## src/rtl/lfsr_test_ctrl.sv

```systemverilog
// Frame sequencer for an LFSR test-pattern source. It reseeds the external
// generator before every frame and streams fixed-length frames separated by idle gaps.
module lfsr_test_ctrl #(
    parameter logic [15:0] P_FRAME_LEN = 16'd256,
    parameter logic [7:0]  P_GAP_LEN   = 8'd16,
    parameter logic [15:0] P_FRAME_NUM = 16'd4
) (
    input  logic        i_clk,
    input  logic        i_rst,
    input  logic        i_start,
    input  logic        i_stop,
    input  logic        i_tx_ready,
    output logic        o_lfsr_rst,
    input  logic [31:0] i_lfsr_data,
    output logic [31:0] o_tx_data,
    output logic        o_tx_valid,
    output logic        o_tx_last,
    output logic        o_busy,
    output logic        o_done,
    output logic [15:0] o_frame_cnt
);

    localparam logic [2:0] S_IDLE     = 3'd0;
    localparam logic [2:0] S_WAIT_RDY = 3'd1;
    localparam logic [2:0] S_PRIME    = 3'd2;
    localparam logic [2:0] S_SEND     = 3'd3;
    localparam logic [2:0] S_GAP      = 3'd4;

    logic [2:0]  state_q, state_d;
    logic [15:0] wcnt_q, wcnt_d;
    logic [7:0]  gcnt_q, gcnt_d;
    logic [15:0] frame_cnt_q, frame_cnt_d;
    logic        stop_q, stop_d;
    logic        busy_q, busy_d;
    logic        done_q, done_d;
    logic [31:0] tx_data_q, tx_data_d;
    logic        tx_valid_q, tx_valid_d;
    logic        tx_last_q, tx_last_d;
    logic        run_complete;

    // A limit of zero means the run continues until a stop request.
    assign run_complete = (P_FRAME_NUM != 16'd0) && (frame_cnt_q == P_FRAME_NUM);

    always_comb begin
        state_d     = state_q;
        wcnt_d      = wcnt_q;
        gcnt_d      = gcnt_q;
        frame_cnt_d = frame_cnt_q;
        stop_d      = stop_q;
        busy_d      = busy_q;
        done_d      = 1'b0;
        tx_data_d   = 32'd0;
        tx_valid_d  = 1'b0;
        tx_last_d   = 1'b0;

        case (state_q)
            S_IDLE: begin
                if (i_start) begin
                    state_d     = S_WAIT_RDY;
                    frame_cnt_d = 16'd0;
                    stop_d      = 1'b0;
                    busy_d      = 1'b1;
                end
            end
            S_WAIT_RDY: begin
                if (i_stop) begin
                    state_d = S_IDLE;
                    busy_d  = 1'b0;
                    done_d  = 1'b1;
                end else if (i_tx_ready) begin
                    state_d = S_PRIME;
                end
            end
            S_PRIME: begin
                if (i_stop) begin
                    stop_d = 1'b1;
                end
                state_d = S_SEND;
                wcnt_d  = 16'd0;
            end
            S_SEND: begin
                if (i_stop) begin
                    stop_d = 1'b1;
                end
                tx_data_d  = i_lfsr_data;
                tx_valid_d = 1'b1;
                if (wcnt_q == P_FRAME_LEN - 16'd1) begin
                    tx_last_d   = 1'b1;
                    frame_cnt_d = frame_cnt_q + 16'd1;
                    wcnt_d      = 16'd0;
                    gcnt_d      = 8'd0;
                    state_d     = S_GAP;
                end else begin
                    wcnt_d = wcnt_q + 16'd1;
                end
            end
            S_GAP: begin
                if (i_stop) begin
                    stop_d = 1'b1;
                end
                if (gcnt_q == P_GAP_LEN - 8'd1) begin
                    gcnt_d = 8'd0;
                    // A stop arriving in the last gap cycle still ends the run here.
                    if (stop_q || i_stop || run_complete) begin
                        state_d = S_IDLE;
                        stop_d  = 1'b0;
                        busy_d  = 1'b0;
                        done_d  = 1'b1;
                    end else begin
                        state_d = S_WAIT_RDY;
                    end
                end else begin
                    gcnt_d = gcnt_q + 8'd1;
                end
            end
            default: begin
                state_d = S_IDLE;
                busy_d  = 1'b0;
            end
        endcase
    end

    always_ff @(posedge i_clk or posedge i_rst) begin
        if (i_rst) begin
            state_q     <= S_IDLE;
            wcnt_q      <= 16'd0;
            gcnt_q      <= 8'd0;
            frame_cnt_q <= 16'd0;
            stop_q      <= 1'b0;
            busy_q      <= 1'b0;
            done_q      <= 1'b0;
            tx_data_q   <= 32'd0;
            tx_valid_q  <= 1'b0;
            tx_last_q   <= 1'b0;
        end else begin
            state_q     <= state_d;
            wcnt_q      <= wcnt_d;
            gcnt_q      <= gcnt_d;
            frame_cnt_q <= frame_cnt_d;
            stop_q      <= stop_d;
            busy_q      <= busy_d;
            done_q      <= done_d;
            tx_data_q   <= tx_data_d;
            tx_valid_q  <= tx_valid_d;
            tx_last_q   <= tx_last_d;
        end
    end

    // The generator runs only while priming or sending, so each frame restarts at the seed.
    assign o_lfsr_rst  = !((state_q == S_PRIME) || (state_q == S_SEND));
    assign o_tx_data   = tx_data_q;
    assign o_tx_valid  = tx_valid_q;
    assign o_tx_last   = tx_last_q;
    assign o_busy      = busy_q;
    assign o_done      = done_q;
    assign o_frame_cnt = frame_cnt_q;

endmodule

```

## config.mk

```make
export PLATFORM = ihp-sg13g2
export DESIGN_NAME = lfsr_test_ctrl
export DESIGN_NICKNAME = d
export VERILOG_FILES = /design/src/rtl/lfsr_test_ctrl.sv
export SDC_FILE = /design/constraint.sdc
export NUM_CORES = 1
export LEC_CHECK = 0
export ABC_AREA = 0
export ABC_CLOCK_PERIOD_IN_PS = 2300
export BUFFER_PORTS_ARGS = -buffer_cell sg13g2_buf_2
export CAP_MARGIN = 20
export CORE_MARGIN = 24
export CORE_UTILIZATION = 45
export CTS_CLUSTER_SIZE = 4
export DETAILED_ROUTE_END_ITERATION = 7
export PLACE_DENSITY = 0.66
export SLEW_MARGIN = 20
export SYNTH_ARGS = -nofsm -noshare
export SYNTH_HDL_FRONTEND = slang
export SYNTH_SLANG_ARGS = --single-unit
export TNS_END_PERCENT = 50
```

## constraint.sdc

```tcl
create_clock -name i_clk -period 2.3 [get_ports i_clk]
set_input_delay 0.46 -clock i_clk [delete_from_list [all_inputs] [get_ports i_clk]]
set_output_delay 0.46 -clock i_clk [all_outputs]
set_load 0.005 [all_outputs]
```

Yosys cells after proc, flatten, opt, wreduce, memory -nomap -nowiden --
Index checks and enable logic that the tools add are counted.
Word-level totals: output and inout bits 53, bits of input ports 37, logic and storage cells 75, flip-flop bits (word level) 80
Operators by class: add/sub/neg operators 3, reduce and logical (&&, ||, !) cells 15, muxes and demuxes 33, bitwise operators 1, equality and inequality tests 13
Operator list (number):
- 16-bit case mux with 2 select lines | 2
- 16-bit 2-to-1 mux | 3
- 16-bit by 1-bit adder with 16-bit output, second input constant | 2
- 32-bit 2-to-1 mux | 1
- 16-bit by 3-bit == test with 1-bit output, second input constant | 1
- 16-bit by 8-bit == test with 1-bit output, second input constant | 1
- 8-bit 2-to-1 mux | 2
- 8-bit case mux with 2 select lines | 1
- 1-bit 2-to-1 mux | 15
- 3-bit 2-to-1 mux | 5
- 3-bit case mux with 5 select lines | 1
- 2-bit inequality test, second input constant | 5
- 8-bit by 1-bit adder with 8-bit output, second input constant | 1
- 8-bit by 4-bit == test with 1-bit output, second input constant | 1
- 3-bit by 2-bit == test with 1-bit output, second input constant | 2
- 2-bit nonzero test | 3
- 5-bit AND reduction | 1
- 1-bit case mux with 4 select lines | 1
- 2-bit AND reduction | 2
- 4-bit AND reduction | 1
- 3-bit by 1-bit == test with 1-bit output, second input constant | 1
- 3-bit == test, second input constant | 1
- 3-bit zero test | 1
- 1-bit logical OR | 3
- other kinds (8) | 8

Depth between registers and ports, before layout --
Gate-level depths: netlist of the first run.
word-level depth 5, depth in mapped cells 7, mapped depth without buffers 6

Worst setup path after synthesis of the first run --
OpenSTA, ideal clock, no wires.
path kind register -> register, start point register wcnt_q[0], end point register frame_cnt_q[2] (netlist: o_frame_cnt[2]), arrival time 1.224 ns, setup slack 0.954 ns, clock period less this slack 1.346 ns, path buffers 1, library setup time 0.122 ns, required time 2.178 ns, stages on the path, launching flop included 7, cells stage by stage dfrbpq_1 > nand4_1 > nor4_2 > buf_8 > nand4_1 > xor2_1 > nor2_1
On the way: cells in the longest elaborated chain, start to end 3
RTL lines:
- start: declaration | RTL line 30 | logic [15:0] wcnt_q, wcnt_d;
- start signal: assignment | RTL line 137 | wcnt_q <= wcnt_d;
- 16-bit by 8-bit == test with 1-bit output | RTL line 87 | if (wcnt_q == P_FRAME_LEN - 16'd1) begin
- 2-bit inequality test (no source line)
- 3-bit AND reduction (no source line)
- end signal: assignment | RTL line 139 | frame_cnt_q <= frame_cnt_d;
- end: declaration | RTL line 32 | logic [15:0] frame_cnt_q, frame_cnt_d;
No other way between the ends. A chain may end at the register's enable or synchronous reset.

Final worst setup path of the first run --
start point register wcnt_q[0], end point register frame_cnt_q[13] (netlist: o_frame_cnt[13])
Same word-level chain as after synthesis.

==> results.json, run 1 <==
{
  "outcome": "complete, but fails checks",
  "failed_checks": "fanout limit",
  "synth_top_cell_by_area": "dfrbpq_1",
  "cp-start-kind": "register",
  "criticalPathCategory": "register to register",
  "clock_latency_ps": 330,
  "post_drt_wl_per_cell_um": 26.9,
  "clk_pin_slew_worst_paths_ps": 30,
  "die_x_um": 168,
  "min_path_type": "input pin to register",
  "ys_seq_area_share_pct": 60.1,
  "yosysWarnings": 1,
  "maxCapViolations": 0,
  "grt_start_max_net_pins": 17,
  "fmax_mhz": 578,
  "dr_wl_metal3_um": 5040,
  "drt_iter0_markers": 170,
  "num_vias": 2846,
  "worst_slew_pin_slew_ps": 439,
  "firstDrtPassIters": 4,
  "netlist_instances": 350,
  "hpwl_um": 9780,
  "root_buffer": "buf_4",
  "antenna_found_initial": 0,
  "grt_usage_pct": 6.08,
  "vias_per_cell": 6.04,
  "cp_data_required_time_ps": 2510,
  "synth.top_cells.by_area": "dfrbpq_1 (60%), and2_1 (5.0%), o21ai_1 (3.8%)",
  "wl_metal2_um": 7460,
  "cts.path.max_buffers": 2,
  "power_mw": 2.85,
  "wl_um": 12700,
  "ys_ff_latch": 80,
  "tritoncts": "built",
  "wl_metal4_um": 184,
  "nets": 510,
  "core-area_sq_um": 14100,
  "htreeDepth": 4,
  "cp.arrival_ps": 1940,
  "drv_slew": 0,
  "drv_fanout": 1,
  "antennaDiodeCount": 0,
  "portBuffers": 89,
  "n_tap_cell": 0,
  "regArea_sq_um": 3920,
  "slew_headroom_pct": 82.5,
  "final_layout_size_suffix_gt1_share_pct": 24.4,
  "die_h_um": 168,
  "ios": 90,
  "grt_pass1_vias": 2883,
  "path_max_fanout": 8,
  "end_kind": "register",
  "overflow": 0,
  "start_util_pct": 46.4,
  "numCtsBuffers": 17,
  "p_per_area_nw_per_um2": 365,
  "grt_pass1_wl_um": 19700,
  "cts.sinks": 80,
  "synth_cell_types": 29,
  "finalHoldViolCount": 0,
  "cts_hold_buf": 0,
  "syn_nets": 387,
  "finalSetupTns_ps": 0,
  "yosys.area.top_type_share_pct": 60.1,
  "route.detailed.drc": 0,
  "multi_input_area_sq_um": 2400,
  "cts_setup_buffers": 0,
  "place_congestion": 0.511,
  "syn_to_final_growth_pct": 19.9,
  "rsz0062_at_grt": "no",
  "fin_crit_ps": 1730,
  "synthesis.area_sq_um": 6520,
  "dieArea_sq_um": 28400,
  "nFillCells": 769,
  "p_leak_nw": 436,
  "finalSetupViolCount": 0,
  "cts_resized": 0,
  "rows": 31,
  "finClkSkew_ps": 5.62,
  "syn_area_per_cell_sq_um": 18.6,
  "post-route-period-util_pct": 75.3,
  "ant_nets": 0,
  "peakVddDrop_mv": 4.76,
  "r2r_setup_slack_ps": 570
}
## cell usage after synthesis
master / n
a21o_1: 17
a21oi_1: 12
a22oi_1: 3
and2_1: 36
and3_1: 1
and4_1: 3
buf_1: 11
buf_8: 1
dfrbpq_1: 80
inv_1: 16
inv_2: 2
mux2_1: 3
nand2_1: 20
nand2_2: 2
nand2b_1: 2
nand3_1: 19
nand3b_1: 3
nand4_1: 14
nor2_1: 29
nor2b_1: 1
nor3_1: 14
nor3_2: 1
nor4_1: 7
nor4_2: 2
o21ai_1: 27
or2_1: 4
or4_1: 5
xnor2_1: 7
xor2_1: 8
## area by class of cell
cell class	instances	area share (%)
inverters	18	1.30
flip-flops and latches	80	50.1
multi-input cells	240	30.7
clock buffers	17	5.01
repair buffers	116	12.9
## stage by stage
stage / setup WS, ps / hold WS, ps / util (%) / cells / area, sq um
floorplan: 244 / 270 / - / 350 / 6520
global placement: 704 / 282 / 52.8 / 454 / 7420
detailed placement: 573 / 285 / 52.8 / 454 / 7420
CTS: 578 / 257 / 55.6 / 471 / 7820
global route: 424 / 239 / 55.6 / 471 / 7820
finish: 569 / 275 / 55.6 / 471 / 7820
## critical path, stage by stage, from the launching register on
cell and delay (ps):
dfrbpq_1 230, nand4_1 400, nor4_2 370, buf_1 230, nand4_1 180, xnor2_1 140, nor2_1 50
## layout by cell type (no fill, tap or decap), types with 3 or more instances in the layout
cell	synthesis	final
a21o_1	17	17
a21oi_1	12	12
a22oi_1	3	3
and2_1	36	36
and4_1	3	3
buf_1	11	25
buf_2	0	91
buf_8	1	16
dfrbpq_1	80	80
inv_1	16	16
mux2_1	3	3
nand2_1	20	20
nand3_1	19	19
nand3b_1	3	3
nand4_1	14	14
nor2_1	29	29
nor3_1	14	14
nor4_1	7	7
o21ai_1	27	27
or2_1	4	4
or4_1	5	5
xnor2_1	7	7
xor2_1	8	8
## final timing paths
| path | endpoint | from | depth (start not counted) |
|---|---|---|---|
| worst max-delay path | o_frame_cnt[13]$_DFFE_PP0P_ | wcnt_q[0]$_DFFE_PP0P_ | 6 |
| worst min-delay path | o_tx_data[12]$_DFF_PP0_ | i_lfsr_data[12] | 2 |
| worst max register to register | o_frame_cnt[13]$_DFFE_PP0P_ | wcnt_q[0]$_DFFE_PP0P_ | 6 |
| worst min register to register | gcnt_q[7]$_DFFE_PP0P_ | gcnt_q[7]$_DFFE_PP0P_ | 1 |
| max in group asynchronous | o_tx_last$_DFF_PP0_ | i_rst | 5 |
| min in group asynchronous | o_tx_data[10]$_DFF_PP0_ | i_rst | 2 |
## where the power goes
group	total (mW)	switching, mW	internal [mW]
logic	0.102	0.0475	0.0542
registers	1.89	0.0142	1.87
clock network	0.866	0.342	0.523
## registers in the layout (all words and copies together), names as in the netlist
name and flops:
gcnt_q 8, o_done 1, o_tx_valid 1, wcnt_q 16, o_tx_data 32, stop_q 1, state_q 3, o_frame_cnt 16
o_tx_last 1, o_busy 1
## cell families after synthesis
| logic type | Yosys count | share of synthesized area [%] |
|---|---|---|
| AND/OR/NAND/NOR | 163 | 23.3 |
| flip-flops | 80 | 60.1 |
| AO/OA/AOI/OAI | 59 | 9.24 |
| buffers and inverters | 30 | 3.14 |
| XOR/XNOR | 15 | 3.34 |
| multiplexers | 3 | 0.835 |
## routing by layer
metal,global-route usage [%],share of wire (%),vias to the layer above
Metal2,16.0,59,1279
Metal1,-,-,1515
Metal5,0,0.079,-
Metal4,0,1.5,3
Metal3,9.07,40,49
Note: power is estimated with default switching activity, not from simulation.
==> run 2, diff against run 1 <==
--- a/config.mk
+++ b/config.mk
@@ -6,14 +6,14 @@
 export NUM_CORES = 1
 export LEC_CHECK = 0
 export ABC_AREA = 0
-export ABC_CLOCK_PERIOD_IN_PS = 2300
+export ABC_CLOCK_PERIOD_IN_PS = 1400
 export BUFFER_PORTS_ARGS = -buffer_cell sg13g2_buf_2
 export CAP_MARGIN = 20
 export CORE_MARGIN = 24
 export CORE_UTILIZATION = 45
 export CTS_CLUSTER_SIZE = 4
 export DETAILED_ROUTE_END_ITERATION = 7
-export PLACE_DENSITY = 0.66
+export PLACE_DENSITY = 0.69
 export SLEW_MARGIN = 20
 export SYNTH_ARGS = -nofsm -noshare
 export SYNTH_HDL_FRONTEND = slang
==> constraint.sdc (replaced) <==
create_clock -name i_clk -period 1.4 [get_ports i_clk]
set_input_delay 0.28 -clock i_clk [delete_from_list [all_inputs] [get_ports i_clk]]
set_output_delay 0.28 -clock i_clk [all_outputs]
set_load 0.005 [all_outputs]
==> run 2 against run 1 <==
- the flow still finishes with violations (fanout limit)
- sequential cell count did not move
- final area rose by 3.1%
- first-iteration DRC count shrank 1.8%
- final cell count up 5.9%
- sequential share of layout area decreased by 1.5 points
- sequential power grew 64%
- total power up 64%
- combinational power grew 72%
- clock skew shrank 0.66 ps
- largest power group unchanged
==> results.json, run 2 (synthesis gave the netlist of run 1 again) <==
{
  "outcome": "complete, but fails checks",
  "failed_checks": "fanout limit",
  "htreeDepth": 4,
  "nets": 538,
  "firstDrtPassIters": 4,
  "post_drt_wl_per_cell_um": 26.3,
  "antenna_found_initial": 0,
  "cts.path.max_buffers": 2,
  "rsz0062_at_grt": "yes",
  "grt_usage_pct": 6.25,
  "clock_latency_ps": 330,
  "tritoncts": "built",
  "grt_start_max_net_pins": 17,
  "grt_pass1_vias": 3011,
  "path_max_fanout": 7,
  "hpwl_um": 10200,
  "drv_slew": 0,
  "r2r_cells": 7,
  "numCtsBuffers": 17,
  "multi_input_area_sq_um": 2400,
  "finalSetupTns_ps": 0,
  "slew_headroom_pct": 87.2,
  "swShare_pct": 14.1,
  "layout_common_cells": "buf_2 (100), dfrbpq_1 (80), buf_1 (42)",
  "finClkSkew_ps": 4.96,
  "startpoint": "state_q[1]$_DFFE_PP0P_",
  "end_kind": "output pin",
  "fmax_mhz": 752,
  "min_path_type": "input pin to register",
  "reg2reg_to": "o_frame_cnt[10]$_DFFE_PP0P_",
  "route.detailed.drc": 0,
  "criticalPathCategory": "register to output pin",
  "largest_reg_flops": 32,
  "maxCapViolations": 0,
  "grt_pass1_wl_um": 20100,
  "r2r_setup_slack_ps": 80,
  "nFillCells": 768,
  "p_leak_nw": 423,
  "combPwrFrac_pct": 3.7,
  "whs_ps": 95.5,
  "cp-endpoint": "o_lfsr_rst",
  "ios": 90,
  "root_buffer": "buf_4",
  "cp_data_required_time_ps": 1120,
  "clk_pin_slew_worst_paths_ps": 30,
  "die_x_um": 168,
  "num_vias": 2965,
  "n_tap_cell": 0,
  "portBuffers": 89,
  "finalSetupViolCount": 0,
  "p_sw_mw": 0.659,
  "syn_to_final_growth_pct": 23.6,
  "finalHoldViolCount": 0,
  "die_h_um": 168,
  "reg2reg_from": "wcnt_q[6]$_DFFE_PP0P_",
  "place_congestion": 0.538,
  "fin_crit_ps": 1330,
  "p_per_area_nw_per_um2": 582,
  "cts_hold_buf": 0,
  "p_seq_share_pct": 66.1,
  "overflow": 0,
  "cp-start-kind": "register",
  "cp.arrival_ps": 1050,
  "vias_per_cell": 5.94,
  "start_util_pct": 46.4,
  "worst_slew_pin_slew_ps": 321,
  "rows": 31,
  "core-area_sq_um": 14100,
  "final_layout_size_suffix_gt1_share_pct": 25.5,
  "dieArea_sq_um": 28400,
  "cts.sinks": 80,
  "wl_um": 13100,
  "internal_power_mw": 4.03,
  "antennaDiodeCount": 0,
  "post-route-period-util_pct": 95.0,
  "clkPwrFrac_pct": 30.2,
  "peakVddDrop_mv": 8.49,
  "drv_fanout": 1,
  "regArea_sq_um": 3920,
  "final_common_cell": "buf_2",
  "drt_iter0_markers": 167,
  "ant_nets": 0
}
-- run 2: changes by cell type in the layout (fill, tap and decap cells not counted), sizes merged --
cell,before,now
buf,133,161
-- run 2: critical path, cell delays in order, from the launching register on --
cell and delay, ps:
dfrbpq_1 260, nand2b_1 210, buf_1 150, buf_2 90
-- run 2: how the worst min path moves through the flow --
stage | startpoint | end | slack (ps) | cells past startpoint
6_report | i_lfsr_data[3] | o_tx_data[3]$_DFF_PP0_ | 100 | 2
5_1_grt | i_lfsr_data[3] | o_tx_data[3]$_DFF_PP0_ | 60 | 2
4_1_cts | i_lfsr_data[3] | o_tx_data[3]$_DFF_PP0_ | 80 | 2
3_5_place_dp | stop_q$_DFFE_PP0P_ | stop_q$_DFFE_PP0P_ | 290 | 2
3_3_place_gp | gcnt_q[7]$_DFFE_PP0P_ | gcnt_q[7]$_DFFE_PP0P_ | 290 | 1
2_1_floorplan | gcnt_q[7]$_DFFE_PP0P_ | gcnt_q[7]$_DFFE_PP0P_ | 270 | 1
-- run 2: area by class of cell --
class,count,share of cell area [%]
Clock buffer,17,4.86
Inverter,18,1.28
Multi-Input combinational cell,240,29.7
Sequential cell,80,48.6
Timing Repair Buffer,144,15.5
-- run 2: metal layers --
| layer | global-route usage [%] | wire (um) | vias to the layer above |
|---|---|---|---|
| Metal1 | - | - | 1581 |
| Metal3 | 8.96 | 5190 | 33 |
| Metal4 | 0 | 153 | 0 |
| Metal5 | 0 | 0 | - |
| Metal2 | 16.9 | 7790 | 1351 |
-- run 2: through the flow --
stage	power (mW)	utilization [%]	cells	area, sq um	setup WS, ps
6_report	4.69	57.3	499	8060	69.6
5_1_grt	4.83	57.3	499	8060	-3.34
4_1_cts	4.73	57.0	494	8010	22.2
3_5_place_dp	3.30	54.2	477	7620	42.9
3_3_place_gp	3.30	54.2	477	7620	103
2_1_floorplan	3.18	-	350	6520	54.0
-- run 2: what timing repair did --
action,CTS,global route
resized for setup,0,2
setup buffers,0,5
setup endpoints to repair,0,16
-- run 2: power by group through the flow --
stage                     sequential, mW  clock (mW)  combinational (mW)
after CTS                           3.10        1.45               0.179
after global placement              3.12           0               0.175
after detailed placement            3.12           0               0.178
after floorplan                     3.13           0              0.0577
final                               3.10        1.42               0.175
after global routing                3.10        1.54               0.192
==> run 3, diff against run 2 <==
--- a/config.mk
+++ b/config.mk
@@ -5,8 +5,7 @@
 export SDC_FILE = /design/constraint.sdc
 export NUM_CORES = 1
 export LEC_CHECK = 0
-export ABC_AREA = 0
-export ABC_CLOCK_PERIOD_IN_PS = 1400
+export ABC_AREA = 1
 export BUFFER_PORTS_ARGS = -buffer_cell sg13g2_buf_2
 export CAP_MARGIN = 20
 export CORE_MARGIN = 24
==> run 3 against run 2 <==
- the flow finishes with violations (fanout limit, setup timing)
- combinational power decreased by 24%
- sequential power about the same
- first-iteration DRC count decreased by 18%
- via count decreased by 1.2%
- clock power about the same
- critical path depth increased by 6
- clock-buffer cell count unchanged
- clock skew decreased by 1.6 ps
- worst hold slack improved by 1.2 ps
- synthesized cell count increased by 5.1%
- die area decreased by 2.4%
- wire length decreased by 4.7%
- critical endpoint is now o_frame_cnt[15]$_DFFE_PP0P_
- largest power group unchanged
==> results.json, run 3 <==
{
  "finalSetupTns_ps": -26.5,
  "clock_latency_ps": 330,
  "numCtsBuffers": 17,
  "root_buffer": "buf_4",
  "route.detailed.drc": 0,
  "path_cells": "nand2_1, nor3_2, nand4_1, nor3_2, nand3_1, nor3_1, nand3_1, xor2_1, nor2_2",
  "clk_pin_slew_worst_paths_ps": 30,
  "postPlaceCellArea_sq_um": 7480,
  "nFillCells": 723,
  "outcome": "complete, but fails checks",
  "wl_um": 12500,
  "ys_seq_area_share_pct": 62.2,
  "r2r_cells": 9,
  "grt_start_max_net_pins": 17,
  "post_drt_wl_per_cell_um": 23.4,
  "n_tap_cell": 0,
  "start_util_pct": 47.1,
  "cts.path.max_buffers": 2,
  "cts_hold_buf": 0,
  "synth_xor_area_share_pct": 0.230,
  "p_per_area_nw_per_um2": 572,
  "syn_to_final_growth_pct": 28.3,
  "cp.arrival_ps": 1640,
  "dieArea_sq_um": 27700,
  "worst-path-stages": 9,
  "multi_input_area_sq_um": 2130,
  "drv_fanout": 1,
  "final_layout_size_suffix_gt1_share_pct": 28.7,
  "rows": 30,
  "worst-path-buf-inv": 0,
  "yosys.area.top_type_share_pct": 62.2,
  "slew_headroom_pct": 90.8,
  "antennaDiodeCount": 0,
  "worst_slew_pin_slew_ps": 231,
  "cp_data_required_time_ps": 1610,
  "final_common_cell": "buf_2",
  "min_path_type": "input pin to register",
  "nets": 573,
  "overflow": 0,
  "synth_compound_area_share_pct": 8.17,
  "max_stage_delay_ps": 190,
  "synth_common_cells": "dfrbpq_1 (80), inv_1 (52), nand2_1 (40), nor2b_1 (36), o21ai_1 (36)",
  "fmax_mhz": 701,
  "ios": 90,
  "layout_common_cells": "buf_2 (96), dfrbpq_1 (78), buf_1 (57)",
  "core-area_sq_um": 13400,
  "r2r_setup_slack_ps": -30,
  "maxCapViolations": 0,
  "criticalPathCategory": "register to register",
  "fin_crit_ps": 1430,
  "drv_slew": 0,
  "regArea_sq_um": 3920,
  "grt_usage_pct": 6.08,
  "ant_nets": 0,
  "cp_slowest_cell": "nand4_1",
  "synth_comb_area_leader": "simple AND/OR/NAND/NOR gates",
  "synth_top_cell_by_area": "dfrbpq_1",
  "synth_cell_types": 23,
  "placedCellCount": 506,
  "synth.top_cells.by_area": "dfrbpq_1 (62%), nor2b_1 (5.2%), o21ai_1 (5.2%)",
  "synthMuxAreaShare_pct": 0,
  "portBuffers": 89,
  "final.setup.worst_slack_ps": -26.5,
  "failed_checks": "fanout limit, setup timing",
  "p_leak_nw": 379,
  "die_x_um": 166,
  "cp-endpoint": "o_frame_cnt[15]$_DFFE_PP0P_",
  "finalHoldViolCount": 0,
  "syn_nets": 405,
  "netlist_instances": 368,
  "reg2reg_from": "o_frame_cnt[1]$_DFFE_PP0P_",
  "final_area_sq_um": 8090,
  "place_congestion": 0.565,
  "path_max_fanout": 2,
  "die_h_um": 166,
  "critPathTopFamily": "simple AND/OR/NAND/NOR gates",
  "post-route-period-util_pct": 102,
  "num_vias": 2929,
  "drt_iter0_markers": 137,
  "vias_per_cell": 5.49,
  "hpwl_um": 9900,
  "grt_pass1_wl_um": 19200,
  "cts.sinks": 80,
  "synth_ff_type": "dfrbpq_1",
  "synthSimpleGateAreaFrac_pct": 23.9,
  "reg2reg_to": "o_frame_cnt[15]$_DFFE_PP0P_",
  "ys_ff_latch": 80,
  "startpoint": "o_frame_cnt[1]$_DFFE_PP0P_",
  "finalSetupViolCount": 1,
  "tritoncts": "built",
  "rsz0062_at_grt": "yes",
  "final_cells": 534,
  "finClkSkew_ps": 3.33,
  "antenna_found_initial": 0,
  "synthesis.area_sq_um": 6310,
  "cp-start-kind": "register",
  "largest_reg_flops": 32,
  "yosysWarnings": 1,
  "syn_area_per_cell_sq_um": 17.1,
  "grt_pass1_vias": 2975,
  "firstDrtPassIters": 4,
  "peakVddDrop_mv": 5.77,
  "htreeDepth": 4,
  "yosysMostFrequentCell": "dfrbpq_1",
  "whs_ps": 96.7,
  "end_kind": "register"
}
## run 3: power breakdown
group          internal (mW)  switching (mW)
combinational         0.0727          0.0604
sequential              3.07         0.00684
clock                  0.860           0.564
total                   4.00           0.631
## run 3: area by class of cell
| type | count | share of cell area (%) |
|---|---|---|
| Clock buffer | 17 | 4.85 |
| Sequential cell | 80 | 48.5 |
| Inverter | 53 | 3.75 |
| Multi-Input combinational cell | 228 | 26.4 |
| Timing Repair Buffer | 156 | 16.5 |
## run 3: logic make-up after synthesis
logic type / count (synthesis)
DFF: 80
xor gates and xnor gates: 1
and+or+nand+nor: 171
buffers and inverters: 60
AOI/OAI and AO/OA: 56
## run 3: repair_timing
action,CTS,global route
setup buffers,2,9
endpoints found under the setup margin,9,26
pin swaps,0,8
cloned,0,0
gates resized for setup,2,28
## run 3: worst min-delay path by stage
stage                                     start                       to  slack, ps  cells past startpoint
after floorplan           gcnt_q[7]$_DFFE_PP0P_    gcnt_q[7]$_DFFE_PP0P_        270                      1
after global placement       stop_q$_DFFE_PP0P_       stop_q$_DFFE_PP0P_        280                      2
after detailed placement  gcnt_q[7]$_DFFE_PP0P_    gcnt_q[7]$_DFFE_PP0P_        290                      1
after CTS                       i_lfsr_data[21]  o_tx_data[21]$_DFF_PP0_         80                      2
after global routing            i_lfsr_data[24]  o_tx_data[24]$_DFF_PP0_         60                      2
final                            i_lfsr_data[6]   o_tx_data[6]$_DFF_PP0_        100                      2
## run 3: layer usage
layer	wire length (um)	vias up	GRT usage, %
Metal5	0	-	0
Metal4	296	0	0
Metal3	5840	55	10.4
Metal2	6380	1276	14.4
Metal1	-	1598	-
## run 3: per-stage QoR
| stage | util [%] | worst slack (ps) | power, mW |
|---|---|---|---|
| final | 60.4 | -26.5 | 4.63 |
| after global routing | 60.4 | -141 | 4.77 |
| after CTS | 59.0 | -8.79 | 4.67 |
| after detailed placement | 55.9 | -37.4 | 3.24 |
| after global placement | 55.8 | -8.48 | 3.23 |
| after floorplan | - | -97.9 | 3.14 |
